**src/rtl/mult_arbiter.sv**
```systemverilog
// Round-robin arbiter/sequencer sharing one shift-add mult between two requesters.
// Optional WAIT timeout abort is enabled by defining MULT_ARB_TIMEOUT_EN.
module mult_arbiter #(
  parameter int WIDTH   = 3,
  parameter int TIMEOUT = 31
) (
  input  logic                 clk,
  input  logic                 rst,
  input  logic                 req0,
  input  logic                 req1,
  input  logic [WIDTH-1:0]     a0,
  input  logic [WIDTH-1:0]     b0,
  input  logic [WIDTH-1:0]     a1,
  input  logic [WIDTH-1:0]     b1,
  output logic                 ack0,
  output logic                 ack1,
  output logic [2*WIDTH-1:0]   res,
  output logic                 err,
  output logic                 busy,
  output logic [WIDTH-1:0]     mult_a,
  output logic [WIDTH-1:0]     mult_b,
  output logic                 mult_init,
  input  logic [2*WIDTH-1:0]   mult_result,
  input  logic                 mult_done
);

  typedef enum logic [2:0] {
    S_IDLE,
    S_LAUNCH,
    S_GUARD,
    S_WAIT,
    S_RESP
  } state_t;

  state_t state;
  logic   last;
  logic   sel;
  logic   grant1;
  logic   tmo;

  // On a tie the requester that was not served last wins.
  always_comb begin
    grant1 = req1 && (!req0 || !last);
  end

`ifdef MULT_ARB_TIMEOUT_EN
  localparam int CNT_W = $clog2(TIMEOUT + 1);
  logic [CNT_W-1:0] cnt;

  always_comb begin
    tmo = (cnt == CNT_W'(TIMEOUT - 1));
  end
`else
  always_comb begin
    tmo = 1'b0;
  end
  assign err = 1'b0;
`endif

  always_ff @(posedge clk or posedge rst) begin
    if (rst) begin
      state     <= S_IDLE;
      last      <= 1'b1;
      sel       <= 1'b0;
      mult_a    <= '0;
      mult_b    <= '0;
      mult_init <= 1'b0;
      ack0      <= 1'b0;
      ack1      <= 1'b0;
      res       <= '0;
      busy      <= 1'b0;
`ifdef MULT_ARB_TIMEOUT_EN
      err       <= 1'b0;
      cnt       <= '0;
`endif
    end else begin
      mult_init <= 1'b0;
      ack0      <= 1'b0;
      ack1      <= 1'b0;
      case (state)
        S_IDLE: begin
          if (req0 || req1) begin
            state     <= S_LAUNCH;
            busy      <= 1'b1;
            mult_init <= 1'b1;
            last      <= grant1;
            sel       <= grant1;
            mult_a    <= grant1 ? a1 : a0;
            mult_b    <= grant1 ? b1 : b0;
          end
        end
        S_LAUNCH: state <= S_GUARD;
        // mult has no reset, so a stale done may linger until init has taken effect.
        S_GUARD: begin
          state <= S_WAIT;
`ifdef MULT_ARB_TIMEOUT_EN
          cnt   <= '0;
`endif
        end
        S_WAIT: begin
          if (mult_done) begin
            state <= S_RESP;
            res   <= mult_result;
            ack0  <= !sel;
            ack1  <= sel;
`ifdef MULT_ARB_TIMEOUT_EN
            err   <= 1'b0;
`endif
          end else if (tmo) begin
            state <= S_RESP;
            res   <= '0;
            ack0  <= !sel;
            ack1  <= sel;
`ifdef MULT_ARB_TIMEOUT_EN
            err   <= 1'b1;
`endif
          end else begin
`ifdef MULT_ARB_TIMEOUT_EN
            cnt   <= cnt + 1'b1;
`endif
          end
        end
        S_RESP: begin
          state <= S_IDLE;
          busy  <= 1'b0;
        end
        default: begin
          state <= S_IDLE;
          busy  <= 1'b0;
        end
      endcase
    end
  end

endmodule

```
**config.mk**
```make
export PLATFORM = ihp-sg13g2
export DESIGN_NAME = mult_arbiter
export DESIGN_NICKNAME = d
export VERILOG_FILES = /design/src/rtl/mult_arbiter.sv
export SDC_FILE = /design/constraint.sdc
export NUM_CORES = 1
export LEC_CHECK = 0
export ABC_AREA = 1
export BUFFER_PORTS_ARGS = -buffer_cell sg13g2_buf_1
export CORE_AREA = 20 20 84 87
export DETAILED_ROUTE_END_ITERATION = 12
export DIE_AREA = 0 0 104 107
export PLACE_DENSITY = 0.75
export RECOVER_POWER = 100
export SYNTH_ARGS = -nofsm -noshare
export SYNTH_HDL_FRONTEND = slang
export SYNTH_SLANG_ARGS = --single-unit
```
**constraint.sdc**
```tcl
create_clock -name clk -period 0.8 [get_ports clk]
set_input_delay 0.08 -clock clk [delete_from_list [all_inputs] [get_ports clk]]
set_output_delay 0.08 -clock clk [all_outputs]
set_load 0.1 [all_outputs]
```
## Yosys cells after proc, flatten, opt, wreduce, memory -nomap -nowiden

Cells that the tools add are included.

| word-level totals | value |
|---|---|
| flip-flop bits (word level) | 21 |
| bits of input ports | 23 |
| output and inout port bits | 17 |
| word-level logic and storage cells | 42 |

| operators by class | value |
|---|---|
| equality and inequality tests | 5 |
| multiplexer cells | 14 |
| bitwise operators | 1 |
| reduce and logical (&&, ||, !) cells | 12 |

Operators with widths:

| operator | number |
|---|---|
| $mux W3 | 4 |
| $pmux W3 S4 | 1 |
| $reduce_and A2 Y1 | 4 |
| $mux W1 | 7 |
| $eq A3 B2 Y1 const B | 2 |
| $mux W6 | 1 |
| $ne A2 B2 Y1 const B | 2 |
| $eq A3 B1 Y1 const B | 1 |
| $logic_not A1 Y1 | 3 |
| $logic_not A3 Y1 | 1 |
| $reduce_or A3 Y1 | 1 |
| $logic_or A1 B1 Y1 | 2 |
| $pmux W1 S2 | 1 |
| $logic_and A1 B1 Y1 | 1 |
| $not A1 Y1 | 1 |

## Logic depth before layout (Yosys ltp)

Gate-level depths: netlist of run 1.

| depth | value |
|---|---|
| depth after elaboration | 4 |
| depth in mapped cells | 6 |
| gate-level depth less buffers | 6 |

## Least setup slack after synthesis of run 1

No wires, ideal clock.

| timing path | value |
|---|---|
| path kind | reg-to-reg |
| from | register, netlist name busy |
| to | register busy |
| arrival | 629 ps |
| required time | 680 ps |
| setup slack | 51 ps |
| stages on the path, launching flop included | 2 |
| clock period less this slack | 749 ps |
| cells stage by stage | dfrbpq_1 a21o_1 |

RTL lines:

| what | line | source |
|---|---|---|
| to (signal assigned) | 71 | `busy <= 1'b0;` |
| to (signal assigned) | 84 | `busy <= 1'b1;` |
| to (signal assigned) | 125 | `busy <= 1'b0;` |
| to (decl) | 19 | `output logic busy,` |

## Worst setup path in the final report of run 1

| timing path | value |
|---|---|
| from | register state[0] |
| to | register mult_a[1] |

| on the way | value |
|---|---|
| longest elaborated chain between the ends | 2 |

Ends and longest elaborated chain:

| what | line | source |
|---|---|---|
| from (decl) | 35 | `state_t state;` |
| from (signal assigned) | 62 | `state <= S_IDLE;` |
| from (signal assigned) | 83 | `state <= S_LAUNCH;` |
| from (signal assigned) | 92 | `S_LAUNCH: state <= S_GUARD;` |
| $logic_not A3 Y1 | 80 | `case (state)` |
| $reduce_and A2 Y1 (no source line) | - |  |
| to (signal assigned) | 88 | `mult_a <= grant1 ? a1 : a0;` |
| to (decl) | 20 | `output logic [WIDTH-1:0] mult_a,` |

Every way passes these cells.
A chain may end at the register's enable or synchronous reset.

==> results.toml, run 1 <==
[grt]
grt_max_degree = 9
grt_pass1_wl_um = 5520
grt_usage_pct = 4.79
grt_pass1_vias = 887
grt-ovfl-total = 0
antenna_found_initial = 0

[cells_and_area]
drive_gt1_share_pct = 22.8
multiInputGateArea_sq_um = 555
mostFrequentLayoutCells = "buf_1, inv_1, nand2_1, buf_2, dfrbpq_1"
seq_area_sq_mm = 0.00103
layout_commonest_cell = "buf_1"
final_nets = 189
n_fill_cell = 253
n_antenna_cell = 0
stdcell_count = 167
postLayoutCellArea_sq_mm = 0.00225
area_delta_synth_final_pct = 29.8

[routing]
wl_metal3_um = 1890
vias_per_cell = 5.17
drcViolationCount = 0
dr.pass1.iters = 4
num_vias = 864
highest_layer = "Metal4"
drt_iter0_markers = 58
routed_wl_um = 3600
metal4_length_um = 55
ant_nets = 0
wl_metal2_um = 1650
routedWlPerCell_um = 21.5

[power]
comb_power_share_pct = 46.5
ir_worst_vdd_uv = 16200
power.internal_mw = 2.79
power.density_mw_per_mm2 = 2150
p_total_mw = 4.85
switching_share_pct = 42.4
p_seq_share_pct = 46.0
p_sw_mw = 2.05
leakage_nw = 124
power.share.clock_pct = 7.4

[cts]
cts-root-buf = "buf_2"
clk_pin_slew_ps = 60
clk_path_buf_depth = 2
cts_hold_buf = 0
cts.sinks = 21
tritoncts = "done"
cts_buffers = 5
clk_latency_ps = 200
htreeDepth = 2

[timing]
fin_ws_ps = -8.05
fin_setup_tns_ps = -8.05
skew_ps = 4.70
whs_ps = 46.9
grt_setup_unrepaired = "true"
relSlewSlack_pct = 91.2
setup_violations = 1
slew_viol_final = 0
post-route-period-util_pct = 101
period_needed_ps = 808
drv_fanout = 0
worst_pin_slew_ps = 222
hold_violations = 0
fmax_mhz = 1240

[critical_path]
crit_path_frequent_cell = "nor2_2"
end_kind = "flip-flop"
r2r_slack_ps = -8
ff2ff_path_depth = 6
worstReg2RegStart = "state[0]$_DFFE_PP0P_"
critPathMaxStageDelay_ps = 210
r2r_end = "mult_a[1]$_DFFE_PP0P_"
cp_slowest_cell = "dfrbpq_2"
path_cells = "nor2_2 -> nand2_2 -> nor2_2 -> buf_2 -> nand3_1 -> nand2_1"
critPathKind = "flip-flop to flip-flop"
cp_max_fo = 6
worstSetupStartpointType = "flip-flop"
arrival_ps = 890
critical_path_required_ps = 880

[logic_synthesis]
yosysTopAreaCell = "dfrbpq_1"
ys_ff_latch = 21
synthesis.area_sq_mm = 0.00173
syn_nets = 130
syn_inst = 107
syn_avg_cell_area_sq_um = 16.2
synth.distinct_cells = 17
synth_top_area_share_pct = 59.3
synth_area_leaders = "dfrbpq_1, nand2_1, nand3_1"
synth_warnings = 1
ys_seq_area_share_pct = 59.3

[die]
die_width_um = 104
tap_cells = 0
start_util_pct = 42.3
io_pins = 40
die_y_um = 107
fp-row-count = 17
core_sq_mm = 0.00410
dieArea_sq_mm = 0.0111

[min_path]
hold_path_class = "primary input to flip-flop"
hold_end = "res[2]$_DFFE_PP0P_"
whs_path_depth = 3
min_from = "mult_result[2]"

[place]
placed_cell_area_sq_mm = 0.00218
dp.cells = 150
io_buffers = 38
gp_congestion = 0.560
dp_hpwl_um = 2860

[run]
timing.max_cap.violations = 0

[outcome]
status = "finished with violations"
violations = "negative setup slack"
==> repair_timing <==
item,CTS,global route
setup endpoints to repair,2,14
gates resized for setup,1,7
setup buffers,0,9
pin swaps,0,5
==> routing by layer <==
layer / up-vias / global-route usage (%)
Metal5: - / 0
Metal4: 0 / 0
Metal3: 12 / 8.39
Metal2: 391 / 11.1
Metal1: 461 / -
==> synth_stat cells, drive strengths merged <==
| cell type | count |
|---|---|
| nand2 | 25 |
| dfrbpq | 21 |
| inv | 18 |
| nand3 | 12 |
| nor2 | 8 |
| o21ai | 8 |
| nand2b | 7 |
| buf | 3 |
| a21o | 1 |
| a21oi | 1 |
| a22oi | 1 |
| nor2b | 1 |
| tielo | 1 |
==> metrics by stage <==
step / util, % / setup slack (ps)
2_1_floorplan: - / 50.7
3_3_place_gp: 53.2 / 50.9
3_5_place_dp: 53.2 / 5.66
4_1_cts: 54.7 / 5.29
5_1_grt: 54.9 / -80.1
6_report: 54.9 / -8.05
==> flip-flops by register name (all words and copies together) (netlist names) <==
register,cells
res,6
busy,1
mult_init,1
mult_b,3
ack0,1
ack1,1
state,3
last,1
mult_a,3
sel,1
==> worst max-delay path: cells and delay by family, from the launching register on <==
family | cells | cell delay, ps
AND/OR/NAND/NOR | 5 | 360
flip-flops | 1 | 210
buffers and inverters | 1 | 130
==> area by class of cell <==
class / count / share of cell area, %
Clock buffer: 5 / 2.01
Timing Repair Buffer: 55 / 21.9
Sequential cell: 21 / 45.9
Multi-Input combinational cell: 64 / 24.7
Inverter: 18 / 4.43
Clock inverter: 3 / 0.725
Tie cell: 1 / 0.322
==> worst max path at each step <==
stage | startpoint | end | cells after the start
2_1_floorplan | busy$_DFFE_PP0P_ | busy$_DFFE_PP0P_ | 1
3_3_place_gp | state[0]$_DFFE_PP0P_ | mult_b[2]$_DFFE_PP0P_ | 6
3_5_place_dp | state[0]$_DFFE_PP0P_ | mult_b[2]$_DFFE_PP0P_ | 6
4_1_cts | state[1]$_DFFE_PP0P_ | res[4]$_DFFE_PP0P_ | 5
5_1_grt | state[0]$_DFFE_PP0P_ | mult_a[1]$_DFFE_PP0P_ | 6
6_report | state[0]$_DFFE_PP0P_ | mult_a[1]$_DFFE_PP0P_ | 6
==> kinds of logic after synthesis <==
kind of cell           after synthesis  synth area share, %
and+or+nand+nor                     53                 25.9
other                                1                0.418
AOI/OAI and AO/OA                   11                 6.06
buffers and inverters               21                 8.26
DFF                                 21                 59.3
==> power by group through the flow <==
stage	logic (mW)	registers, mW	clock network, mW
floorplan	0.530	3.37	0
global placement	2.23	2.25	0
detailed placement	2.26	2.26	0
CTS	2.27	2.24	0.374
global route	2.39	2.27	0.413
finish	2.26	2.23	0.360
(Power assumes the default switching activity.)
==> run 2: changes to the inputs <==
- REMOVE_ABC_BUFFERS: not set -> 1
==> run 2 against run 1 <==
  * Combinational power is 4% lower
  * The run now ends clean
  * Non-clock buffer count down 3
  * Core utilization fell by 1.5 points
==> results.toml, run 2 (synthesis gave the netlist of run 1 again) <==
[outcome]
status = "complete, no violations"

[die]
die_width_um = 104
core_sq_mm = 0.00410
die_y_um = 107
io_pins = 40
start_util_pct = 42.3
dieArea_sq_mm = 0.0111
fp-row-count = 17
tap_cells = 0

[place]
dp_hpwl_um = 2810
gp_congestion = 0.555
pre_cts_slack_ps = 0.933
io_buffers = 38

[routing]
highest_layer = "Metal3"
drcViolationCount = 0
drt_iter0_markers = 24
dr.pass1.iters = 4
wl_metal3_um = 1630
routedWlPerCell_um = 20.9
vias_per_cell = 4.91
wl_metal2_um = 1790
metal4_length_um = 0
routed_wl_um = 3430
num_vias = 806
ant_nets = 0

[cts]
clk_latency_ps = 190
cts_hold_buf = 0
cts_buffers = 5
clk_pin_slew_ps = 60
cts-root-buf = "buf_2"
cts.sinks = 21
tritoncts = "done"
clk_path_buf_depth = 2
htreeDepth = 2

[run]
timing.max_cap.violations = 0

[timing]
worst_pin_slew_ps = 224
setup_violations = 0
fmax_mhz = 1290
skew_ps = 2.90
slew_viol_final = 0
hold_violations = 0
fin_ws_ps = 25.8
drv_fanout = 0
post-route-period-util_pct = 96.8
period_needed_ps = 774
relSlewSlack_pct = 91.1
grt_setup_unrepaired = "true"

[cells_and_area]
top_register = "res"
area_delta_synth_final_pct = 26.2
mostFrequentLayoutCells = "buf_1, buf_2, inv_1, nand2_1, dfrbpq_1"
n_antenna_cell = 0
final_nets = 186
utilization_pct = 53.3
layout_commonest_cell = "buf_1"
largest_reg_flops = 6
drive_gt1_share_pct = 22.6

[critical_path]
path_cells = "nor2_2 -> nand2_2 -> nor2_2 -> buf_2 -> nand2_1 -> o21ai_1"
worstSetupStartpointType = "flip-flop"
cp_slowest_cell = "dfrbpq_2"
critPathKind = "flip-flop to flip-flop"
cp_max_fo = 4
critical_path_required_ps = 870
end_kind = "flip-flop"
arrival_ps = 850
critPathMaxStageDelay_ps = 210
crit_path_frequent_cell = "nor2_2"

[grt]
grt_usage_pct = 4.61
antenna_found_initial = 0
grt_pass1_wl_um = 5520
grt_pass1_vias = 897
grt_max_degree = 9
grt-ovfl-total = 0

[power]
ir_worst_vdd_uv = 13900
power.density_mw_per_mm2 = 2170
leakage_nw = 125
p_total_mw = 4.75

[min_path]
hold_path_class = "primary input to flip-flop"
-- run 2: cell count changes in the layout (fill, tap and decap cells not counted) --
cell	delta
buf_1	-1
buf_2	+4
buf_4	-5
buf_8	-1
nor2_1	-1
nor2_2	+1
-- run 2: power breakdown --
group | switching, mW | internal [mW] | total [mW]
logic | 1.65 | 0.512 | 2.16
clock network | 0.226 | 0.136 | 0.362
registers | 0.162 | 2.07 | 2.23
total | 2.04 | 2.72 | 4.75
-- run 2: final timing paths --
path	slack [ps]	from	cells after the start	end
worst max-delay path	30	state[0]$_DFFE_PP0P_	6	last$_DFFE_PP1P_
worst min-delay path	50	mult_result[1]	3	res[1]$_DFFE_PP0P_
worst max register to register	30	state[0]$_DFFE_PP0P_	6	last$_DFFE_PP1P_
worst min register to register	280	sel$_DFFE_PP0P_	1	ack0$_DFF_PP0_
max in group asynchronous	330	rst	3	mult_b[1]$_DFFE_PP0P_
min in group asynchronous	170	rst	2	res[4]$_DFFE_PP0P_
-- run 2: final cells by class --
type / count / area, sq um
Clock buffer: 5 / 45.4
Clock inverter: 3 / 16.3
Fill cell: 265 / 1910
Inverter: 18 / 99.8
Multi-Input combinational cell: 64 / 559
Sequential cell: 21 / 1030
Tie cell: 1 / 7.26
Timing Repair Buffer: 52 / 426
-- run 2: critical path, delay by kind of cell (launching register included) --
kind	cells	cell delay (ps)
AOI/OAI and AO/OA	1	40
DFF	1	210
and+or+nand+nor	4	280
buffers and inverters	1	120
-- run 2: per-stage QoR --
stage | hold WS, ps | TNS (ps) | std cells | instance area [sq um]
after global routing | 55.4 | -203 | 164 | 2190
after detailed placement | 258 | 0 | 151 | 2170
after floorplan | 191 | -8.34 | 104 | 1690
final | 48.7 | 0 | 164 | 2190
after CTS | 47.0 | 0 | 161 | 2250
after global placement | 251 | 0 | 151 | 2170
-- run 2: per-layer routing --
layer | up-vias | GRT usage [%]
Metal2 | 349 | 11.4
Metal5 | - | 0
Metal4 | 0 | 0
Metal1 | 457 | -
Metal3 | 0 | 7.58
-- run 2: what timing repair did --
item / 4_1_cts / 5_1_grt
setup buffers: 2 / 3
endpoints found under the setup margin: 5 / 10
pin swaps: 3 / 8
resized for setup: 3 / 3
hold endpoints to repair: 0 / 0
cloned: 0 / 0
==> run 3: changes to the inputs <==
- MAX_ROUTING_LAYER: not set -> Metal4
==> run 3 against run 2 <==
  * Hold slack improved by 0.73 ps
  * Maximum frequency rose by 0.47%
  * Clock skew barely moved
  * Critical path type unchanged
  * Sequential share of layout area did not move
  * Largest power group unchanged
  * Wire length fell by 0.90%
  * Clock-buffer cell count did not move
  * Clock power barely moved
  * First-iteration DRC count fell by 13%
  * Non-clock buffer count did not move
  * Cell area did not move
  * Via count fell by 0.12%
  * Critical path depth did not move
==> results.toml, run 3 (synthesis gave the netlist of run 1 again) <==
[outcome]
status = "complete, no violations"

[die]
tap_cells = 0
dieArea_sq_mm = 0.0111
start_util_pct = 42.3
fp-row-count = 17
core_sq_mm = 0.00410
io_pins = 40
die_width_um = 104
die_y_um = 107

[critical_path]
arrival_ps = 840
r2r_slack_ps = 30
end_kind = "flip-flop"
crit_path_start = "state[0]$_DFFE_PP0P_"
worstReg2RegStart = "state[0]$_DFFE_PP0P_"
critical_path_required_ps = 870
worstSetupStartpointType = "flip-flop"
cp_max_fo = 4
critPathKind = "flip-flop to flip-flop"

[cells_and_area]
postLayoutCellArea_sq_mm = 0.00219
area_delta_synth_final_pct = 26.2
n_antenna_cell = 0
largest_reg_flops = 6
seq_area_sq_mm = 0.00103
layout_commonest_cell = "buf_1"
final_nets = 186
top_register = "res"
drive_gt1_share_pct = 22.6
multiInputGateArea_sq_um = 559
mostFrequentLayoutCells = "buf_1, buf_2, inv_1, nand2_1, dfrbpq_1"
n_fill_cell = 265

[grt]
grt_pass1_vias = 907
grt_pass1_wl_um = 5520
antenna_found_initial = 0
grt-ovfl-total = 0
grt_usage_pct = 6.48
grt_max_degree = 9

[run]
timing.max_cap.violations = 0

[timing]
fmax_mhz = 1300
period_needed_ps = 771
fin_ws_ps = 29.4
skew_ps = 3.30
whs_ps = 49.4
fin_setup_tns_ps = 0
worst_pin_slew_ps = 223
setup_violations = 0
drv_fanout = 0
grt_setup_unrepaired = "true"
hold_violations = 0
slew_viol_final = 0
relSlewSlack_pct = 91.1
post-route-period-util_pct = 96.3

[routing]
drcViolationCount = 0
metal4_length_um = 5
routed_wl_um = 3400
routedWlPerCell_um = 20.7
dr.pass1.iters = 3
drt_iter0_markers = 21
wl_metal3_um = 1630
wl_metal2_um = 1760
ant_nets = 0
vias_per_cell = 4.91
num_vias = 805

[cts]
clk_latency_ps = 190
cts_buffers = 5
cts_hold_buf = 0
cts-root-buf = "buf_2"
tritoncts = "done"
cts.sinks = 21
clk_path_buf_depth = 2
htreeDepth = 2
clk_pin_slew_ps = 60

[power]
power.density_mw_per_mm2 = 2170
p_total_mw = 4.75
ir_worst_vdd_uv = 13800
leakage_nw = 125

[min_path]
hold_path_class = "primary input to flip-flop"
min_from = "mult_result[1]"

[place]
placed_cell_area_sq_mm = 0.00217
gp_congestion = 0.693
pre_cts_slack_ps = 0.933
io_buffers = 38
dp_hpwl_um = 2810
==> run 3: cell counts in the layout (fill, tap and decap cells not counted) <==
Identical to the previous run, type by type.
==> run 3: stage by stage <==
stage | utilization (%) | cells
after global routing | 53.3 | 164
after detailed placement | 52.9 | 151
after global placement | 52.9 | 151
after CTS | 54.9 | 161
final | 53.3 | 164
after floorplan | - | 104
==> run 3: worst paths after layout <==
| path | end | cells after the start |
|---|---|---|
| hold reg to reg | ack0$_DFF_PP0_ | 1 |
| min in group asynchronous | res[4]$_DFFE_PP0P_ | 2 |
| setup / recovery | last$_DFFE_PP1P_ | 6 |
| hold / removal | res[1]$_DFFE_PP0P_ | 3 |
| setup reg to reg | last$_DFFE_PP1P_ | 6 |
| max in group asynchronous | mult_b[1]$_DFFE_PP0P_ | 3 |
==> run 3: power breakdown <==
group	total, mW	switching, mW	internal [mW]
sequential	2.23	0.158	2.07
combinational	2.16	1.65	0.512
clock	0.362	0.225	0.136
total	4.75	2.03	2.72
==> run 3: per-layer routing <==
metal	vias up	GRT usage (%)	share of wire, %
Metal4	0	0	0.15
Metal2	346	11.4	52
Metal1	457	-	-
Metal3	2	7.61	48
Metal5	-	-	0
==> run 3: layout make-up <==
cell class | instances | share of cell area, %
Sequential cell | 21 | 47.3
Multi-Input combinational cell | 64 | 25.5
Tie cell | 1 | 0.332
Inverter | 18 | 4.56
Clock buffer | 5 | 2.07
Timing Repair Buffer | 52 | 19.5
Clock inverter | 3 | 0.746
==> run 3: timing repair <==
item                       in CTS  in global routing
resized for setup               3                  3
setup buffers                   2                  3
hold endpoints to repair        0                  0
pin swaps                       3                  8
setup endpoints to repair       5                 10
==> run 3: critical path: stages (launching register included) <==
cell and delay [ps]:
dfrbpq_2 210, nor2_2 70, nand2_2 50, nor2_2 110, buf_2 120, nand2_1 50, o21ai_1 40
